## src/rtl/mips_pkg.sv

```systemverilog
// Shared constants for the pipelined MIPS core: default datapath widths and
// the architectural zero register address.
package mips_pkg;
  localparam int DATA_W   = 32;
  localparam int ADDR_W   = 5;
  localparam int REG_ZERO = 0;
endpackage

```

## src/rtl/popcount.sv

```systemverilog
// Counts the set bits of a vector; used for the scoreboard occupancy count.
module popcount #(
  parameter int IN_W  = 32,
  parameter int OUT_W = 6
) (
  input  logic [IN_W-1:0]  in_i,
  output logic [OUT_W-1:0] cnt_o
);
  logic [OUT_W-1:0] cnt_s;

  // Ripple sum of every input bit.
  always_comb begin
    cnt_s = {OUT_W{1'b0}};
    for (int i = 0; i < IN_W; i++) begin
      cnt_s = cnt_s + OUT_W'(in_i[i]);
    end
  end

  assign cnt_o = cnt_s;
endmodule

```

## src/rtl/reg_file_sb.sv

```systemverilog
// Register file with two writeback ports, same-cycle read bypass and a
// per-register load scoreboard for operand hazard detection in decode.
module reg_file_sb #(
  parameter int DATA_W   = mips_pkg::DATA_W,
  parameter int ADDR_W   = mips_pkg::ADDR_W,
  parameter int NRD      = 2,
  parameter int ZERO_REG = 1
) (
  input  logic                  i_clk,
  input  logic                  i_rst,
  input  logic [NRD*ADDR_W-1:0] i_raddr,
  output logic [NRD*DATA_W-1:0] o_rdata,
  output logic [NRD-1:0]        o_rbusy,
  input  logic                  i_we0,
  input  logic [ADDR_W-1:0]     i_waddr0,
  input  logic [DATA_W-1:0]     i_wdata0,
  input  logic                  i_we1,
  input  logic [ADDR_W-1:0]     i_waddr1,
  input  logic [DATA_W-1:0]     i_wdata1,
  input  logic                  i_bset,
  input  logic [ADDR_W-1:0]     i_baddr,
  output logic [ADDR_W:0]       o_busy_cnt
);
  import mips_pkg::*;

  localparam int                NREG    = 1 << ADDR_W;
  localparam logic [ADDR_W-1:0] ZADDR   = ADDR_W'(REG_ZERO);
  localparam bit                ZERO_EN = (ZERO_REG != 0);

  logic [DATA_W-1:0]     mem_q [NREG];
  logic [NREG-1:0]       busy_q, busy_d;
  logic [ADDR_W:0]       busy_cnt_q, busy_cnt_d;
  logic                  we0_s, we1_s, bset_s;
  logic [NRD*DATA_W-1:0] rdata_s;
  logic [NRD-1:0]        rbusy_s;

  function automatic logic is_zero(input logic [ADDR_W-1:0] a);
    return ZERO_EN && (a == ZADDR);
  endfunction

  // Qualified write/set strobes: anything aimed at the zero register is dropped.
  always_comb begin
    we0_s  = i_we0  && !is_zero(i_waddr0);
    we1_s  = i_we1  && !is_zero(i_waddr1);
    bset_s = i_bset && !is_zero(i_baddr);
  end

  // Scoreboard next state; a new load issue outranks a same-cycle writeback.
  always_comb begin
    busy_d = busy_q;
    for (int a = 0; a < NREG; a++) begin
      if (bset_s && (i_baddr == ADDR_W'(a))) begin
        busy_d[a] = 1'b1;
      end else if (we1_s && (i_waddr1 == ADDR_W'(a))) begin
        busy_d[a] = 1'b0;
      end else begin
        busy_d[a] = busy_q[a];
      end
    end
  end

  popcount #(
    .IN_W  (NREG),
    .OUT_W (ADDR_W + 1)
  ) u_popcount (
    .in_i  (busy_d),
    .cnt_o (busy_cnt_d)
  );

  // Storage, scoreboard and count; port 1 is written last so it wins collisions.
  always_ff @(posedge i_clk or posedge i_rst) begin
    if (i_rst) begin
      for (int i = 0; i < NREG; i++) begin
        mem_q[i] <= {DATA_W{1'b0}};
      end
      busy_q     <= {NREG{1'b0}};
      busy_cnt_q <= {(ADDR_W + 1){1'b0}};
    end else begin
      if (we0_s) begin
        mem_q[i_waddr0] <= i_wdata0;
      end
      if (we1_s) begin
        mem_q[i_waddr1] <= i_wdata1;
      end
      busy_q     <= busy_d;
      busy_cnt_q <= busy_cnt_d;
    end
  end

  // Read ports with write bypass; the load writeback also bypasses its busy clear.
  always_comb begin
    rdata_s = {(NRD * DATA_W){1'b0}};
    rbusy_s = {NRD{1'b0}};
    for (int k = 0; k < NRD; k++) begin
      logic [ADDR_W-1:0] ra_s;
      ra_s = i_raddr[k*ADDR_W +: ADDR_W];
      if (i_rst || is_zero(ra_s)) begin
        rdata_s[k*DATA_W +: DATA_W] = {DATA_W{1'b0}};
        rbusy_s[k]                  = 1'b0;
      end else if (i_we1 && (i_waddr1 == ra_s)) begin
        rdata_s[k*DATA_W +: DATA_W] = i_wdata1;
        rbusy_s[k]                  = 1'b0;
      end else if (i_we0 && (i_waddr0 == ra_s)) begin
        rdata_s[k*DATA_W +: DATA_W] = i_wdata0;
        rbusy_s[k]                  = busy_q[ra_s];
      end else begin
        rdata_s[k*DATA_W +: DATA_W] = mem_q[ra_s];
        rbusy_s[k]                  = busy_q[ra_s];
      end
    end
  end

  assign o_rdata    = rdata_s;
  assign o_rbusy    = rbusy_s;
  assign o_busy_cnt = busy_cnt_q;
endmodule

```

## config.mk

```make
export PLATFORM = asap7
export DESIGN_NAME = reg_file_sb
export DESIGN_NICKNAME = d
export VERILOG_FILES = /design/src/rtl/mips_pkg.sv /design/src/rtl/popcount.sv /design/src/rtl/reg_file_sb.sv
export SDC_FILE = /design/constraint.sdc
export NUM_CORES = 2
export LEC_CHECK = 0
export BUFFER_PORTS_ARGS = -buffer_cell BUFx2_ASAP7_75t_R
export CORE_AREA = 2 2 49.5 40.2
export CORNER = BC
export DETAILED_ROUTE_END_ITERATION = 8
export DIE_AREA = 0 0 51.5 42.2
export MAX_ROUTING_LAYER = M5
export PLACE_DENSITY = 0.9
export SLEW_MARGIN = 20
export SYNTH_ARGS = -nofsm -noshare
export SYNTH_HDL_FRONTEND = slang
export SYNTH_SLANG_ARGS = --single-unit
```

## constraint.sdc

```tcl
# times in ps, capacitances in fF
create_clock -name i_clk -period 5600 [get_ports i_clk]
set_input_delay 1120 -clock i_clk [delete_from_list [all_inputs] [get_ports i_clk]]
set_output_delay 1120 -clock i_clk [all_outputs]
set_load 5 [all_outputs]
```

# --- Yosys cells after proc, flatten, opt, wreduce, memory -nomap -nowiden ---
# Index checks and enable logic that the tools add are counted.
totals:
  out_inout_bits: 72
  word_cells: 318
  regBits: 1062
  in_bits: 94
op_classes:
  n_reduce_logical: 83
  magnitude_cmp: 8
  muxes: 92
  bitwise_logic: 4
  add_sub_neg: 31
  eq_ne: 66
op_table:
  columns: ["operator", "count"]
  rows:
  - ["$bwmux W1024", 2]
  - ["$mux W1024", 2]
  - ["$mux W32", 12]
  - ["$bmux W32 S5", 2]
  - ["$demux W32 S5", 2]
  - ["$add A6 B1 Y6", 30]
  - ["$eq A5 B5 Y1 const B", 32]
  - ["$eq A5 B4 Y1 const B", 16]
  - ["$logic_and A1 B1 Y1", 73]
  - ["$mux W1", 70]
  - ["$eq A5 B3 Y1 const B", 8]
  - ["$logic_not A5 Y1", 5]
  - ["$ge A6 B6 Y1 const B", 4]
  - ["$not A5 Y6", 4]
  - ["$eq A5 B2 Y1 const B", 4]
  - ["$eq A5 B5 Y1", 4]
  - ["$lt A5 B6 Y1 const B", 2]
  - ["$lt A6 B1 Y1 const B", 2]
  - ["$bmux W1 S5", 2]
  - ["$eq A5 B1 Y1 const B", 2]
  - ["$logic_not A1 Y1", 3]
  - ["$add A1 B1 Y2", 1]
  - ["$logic_or A1 B1 Y1", 2]

# --- Depth between registers and ports, before layout ---
logic_depth:
  depth_word: 37
  mapped_depth: 26

# --- By module ---
# A second synthesis with hierarchy kept.
unflattened:
  hier_cells: 8979
  hier_area_um2: 1158.235
modules_own_cells:
  columns: ["module", "seq_area_each_um2", "cells_per_inst", "instances", "area_per_inst_um2"]
  rows:
  - ["reg_file_sb", 390.073, 8872, 1, 1147.767]
  - ["popcount", 0.000, 107, 1, 10.468]

# --- Worst setup path after synthesis ---
# Ideal clock, no wire load.
synth_timing:
  kind: "input to output"
  start: "in i_rst"
  end: "out o_rdata[25]"
  path_stages: 6
  setup_slack_ps: 663.8
  t_arrival_ps: 3816.2
  path_buffers: 1
  path_cell_list: "INVx1 > OA211x2 > OA21x2 > BUFx6f > OA211x2 > AO21x2"
synth_between:
  elab_chain_len: 2
synth_lines:
  columns: ["item", "line", "rtl"]
  rows:
  - ["start: declaration", "reg_file_sb.sv:10", "input logic i_rst,"]
  - ["$logic_or A1 B1 Y1", "reg_file_sb.sv:97", "if (i_rst || is_zero(ra_s)) begin"]
  - ["$mux W32", "reg_file_sb.sv:97", null]
  - ["end: declaration", "reg_file_sb.sv:12", "output logic [NRD*DATA_W-1:0] o_rdata,"]
# Every way passes these cells.

# --- Worst setup path in the final report ---
layout_timing:
  start: "in i_raddr[5]"
  end: "out o_rdata[63]"
layout_between:
  elab_chain_len: 7
  word_cells_on_any_way: 13
  cone_classes: "eq/ne (2); mux (6); bitwise (1); reduce/logical (4)"
layout_lines:
  columns: ["item", "line", "rtl"]
  rows:
  - ["start: declaration", "reg_file_sb.sv:11", "input logic [NRD*ADDR_W-1:0] i_raddr,"]
  - ["$not A5 Y6 (implied by the code)", "reg_file_sb.sv:107", "rdata_s[k*DATA_W +: DATA_W] = mem_q[ra_s];"]
  - ["$bmux W32 S5", "reg_file_sb.sv:107", null]
  - ["$mux W32 (implied by the code) (2 in a row)", "reg_file_sb.sv:107", null]
  - ["$mux W32", "reg_file_sb.sv:103", "end else if (i_we0 && (i_waddr0 == ra_s)) begin"]
  - ["$mux W32", "reg_file_sb.sv:100", "end else if (i_we1 && (i_waddr1 == ra_s)) begin"]
  - ["$mux W32 *", "reg_file_sb.sv:97", null]
# Every way passes the cells marked *; elsewhere a longest branch is shown, timed or not. The select of a mux whose other input is x is not followed.

==> impl_metrics.ini <==
[power_and_ir_drop]
comb_power_share_pct = 43.9
power_report.internal_total_mw = 0.806
power_switching_share_pct = 36.0
max-vdd-ir-drop_mv = 1.62
power.net_switching_mw = 0.454
p_leak_nw = 596
power.clock.fraction_pct = 20.1
p_seq_share_pct = 36.0
cellPowerDensity_nw_per_um2 = 1070
power_total_mw = 1.26

[layout]
layout-drive-gt1-share_pct = 27.2
flow.area_growth_from_synthesis_pct = 2.64
layout.core_utilization_pct = 65.7
finalNetCount = 9276
n_antenna_cell = 0

[placed_design]
detailedPlacementHpwl_um = 25200
dpl_worst_slack_ps = 2923
place_congestion = 0.758
buffer_ports.inserted = 165

[yosys]
synth_top_area_share_pct = 34.0
synth-warning-count = 1
synthMostInstantiatedCell = DFFASRHQNx1
yosys_register_bits = 1029
synth_sequential_area_ratio_pct = 34.0
synth.avg_cell_area_um2 = 0.130
synth_cell_type_count = 38
synth.top_cells.by_area = DFFASRHQNx1 (34%), AO221x1 (9.8%), OA211x2 (9.2%), NAND2x1 (6.9%), OA21x2 (6.5%)
synth_top_flop_cell = DFFASRHQNx1
netlist_area_um2 = 1150
syn-instance-count = 8848
share_of_flip_flops_with_an_asynchronous_set_or_reset_after_synthesis_pct = 100
cell_type_with_the_highest_aggregate_area_in_the_netlist = DFFASRHQNx1
synth.cells.most_frequent = DFFASRHQNx1 (1029), BUFx2 (966), NAND2x1 (911)

[setup_path]
largest_delay_contributor_family_on_the_critical_path = buffers and inverters
worst_ep_arrival_time_ps = 1746
crit_slowest_cell = BUFx6f
timing.critical_path.to_type = primary output
cpPeakStageDelay_ps = 66
critical_path.reg2reg.endpoint = o_busy_cnt[3]$_DFF_PP0_
start_kind = input port
timing.critical_path.cells = BUFx8 -> BUFx6f -> BUFx6f -> BUFx6f -> BUFx16f -> OA211x2 -> AO21x1 -> OA211x2 -> OR3x1 -> AO21x1 -> BUFx2
regToRegStartpoint = busy_q[26]$_DFF_PP0_
crit_required_ps = 4480
crit_buf_inv = 6
critical_path_peak_fanout = 101
critical-path-top-cell-by-count = BUFx6f
r2r_slack_ps = 5074
worstSetupStartpoint = i_raddr[5]
type_of_the_worst_setup_path = in2out
worst-r2r-cell-count = 21

[outcome]
outcome = finished clean

[drt]
postRouteAntennaNets = 0
drt-initial-drc-count = 6685
detailroute.via_count = 107000
post-route-drc-count = 0
via_per_inst = 11.2
drt_wl_total_um = 43700
dr.pass1.iters = 7
wire_per_inst_um = 4.57

[sta]
unrepaired_setup_endpoints_after_global_routing = false
clock.fmax_mhz = 349
setup_slack_ps = 2734
final.setup_skew_ps = 4.36
final_max_slew_viol_count = 0
final.hold.worst_slack_ps = 49.9
finalWorstPathRequiredPeriod_ps = 2866
timing_worst_slew_pin_value_ps = 310
max_slew_margin_pct = 3.27
setup_viol = 0
finalCritPeriodShare_pct = 51.2
final-hold-violation-count = 0
tns_ps = 0

[floorplanning]
die_boundary_width_um = 51.5
design.portCount = 166
core_region_area_um2 = 1790
design.die.area_um2 = 2170
initial_core_utilization_pct = 64.0
die_height_um = 42.2
floorplan.rows = 140

[flow_run]
drv_cap = 0

[clocking]
post_cts_repair_setup_buffers = 0
cts_tree = done
max-clock-path-buffers = 3
clk-insertion-delay-late_ps = 84
quantity_of_hold_fixing_buffers_added_after_cts = 0
num_clock_sinks = 1029
clkTransAtPathRegs_ps = 14
cts-resized-gates = 0
htreeDepth = 2
clk_root_buffer_cell = BUFx16f
tritoncts.num_buffers = 52

[global_route]
first_pass_grt_wire_length_um = 59700
overall_overflow_remaining_after_global_route = 0
track_usage_pct = 29.4
grt_pass1_vias = 86600
grt_max_degree = 135

[worst_hold_path]
hold_depth = 1
hold_path_startpoint = busy_q[13]$_DFF_PP0_
holdCritPathClass = reg2reg
worstHoldEndpoint = busy_q[13]$_DFF_PP0_
## power groups by stage
stage	registers (mW)	clock network (mW)	logic [mW]
floorplan	0.474	0	0.486
global placement	0.454	0	0.526
detailed placement	0.455	0	0.538
CTS	0.450	0.247	0.540
global route	0.455	0.256	0.567
finish	0.454	0.253	0.554
## logic make-up (layout without fill, tap and decap cells)
| kind of cell | after synthesis | after routing | share of synthesized area [%] |
|---|---|---|---|
| compound gates | 3577 | 3577 | 36.4 |
| simple gates | 2485 | 2485 | 19.2 |
| buf+inv | 1710 | 1033 | 9.65 |
| flops | 1029 | 1029 | 34.0 |
| fa+ha+maj | 27 | 27 | 0.468 |
| xor+xnor | 19 | 19 | 0.267 |
| other cells | 1 | 1030 | 0.00381 |
## final cells by class
| type | count | area (um2) |
|---|---|---|
| clock buffer | 77 | 26.8 |
| fill | 8349 | 615 |
| clock inverter | 20 | 1.75 |
| tap | 351 | 10.2 |
| tie | 1030 | 45.1 |
| sequential | 1029 | 390 |
| inverter | 604 | 26.6 |
| multi-input combinational | 6108 | 646 |
| timing repair buffer | 332 | 30.2 |
## cells in the final DEF (no fill, tap or decap), drive strengths merged, types with 3 or more instances in the layout
master / netlist / routed
AND5: 10 / 10
TIEHI: 1 / 1030
AND3: 55 / 55
NOR2: 843 / 843
AOI21: 288 / 288
OR3: 196 / 196
OA21: 731 / 731
OA22: 3 / 3
AO221: 770 / 770
DFFASRHQN: 1029 / 1029
XOR2: 8 / 8
OA211: 904 / 904
AND4: 18 / 18
AOI22: 122 / 122
AO32: 120 / 120
AO21: 593 / 593
XNOR2: 11 / 11
AO22: 21 / 21
FA: 25 / 25
AOI221: 20 / 20
NAND2: 911 / 911
OR2: 26 / 26
INV: 604 / 624
BUF: 1106 / 409
OR4: 77 / 77
OAI22: 4 / 4
AND2: 347 / 347
## layer usage
layer / vias up / track usage (%) / routed length, um
M3: 19200 / 42.8 / 18800
M2: 52800 / 46.9 / 8830
M6: 0 / - / 0
M5: 0 / 6.82 / 3060
M4: 3652 / 15.2 / 13000
M7: - / - / 0
M1: 31300 / - / -
## worst max-delay path by stage
| stage | endpoint | slack [ps] | depth (start not counted) |
|---|---|---|---|
| 4_1_cts | o_rdata[32] | 2924 | 11 |
| 2_1_floorplan | o_rdata[25] | 664 | 6 |
| 3_5_place_dp | o_rdata[58] | 2923 | 11 |
| 5_1_grt | o_rdata[63] | 2803 | 11 |
| 3_3_place_gp | o_rdata[11] | 2929 | 10 |
| 6_report | o_rdata[63] | 2734 | 11 |
## state kept, by name, indices dropped and copies added, names as in the netlist
signal	cells
mem_q	992
busy_q	31
o_busy_cnt	6
## per-stage QoR
stage,std cells,cell area [um2]
finish,9551,1180
global route,9551,1180
CTS,9542,1170
detailed placement,9445,1150
global placement,9445,1150
floorplan,9877,1190
No activity file was read; power rests on OpenSTA's default activity.
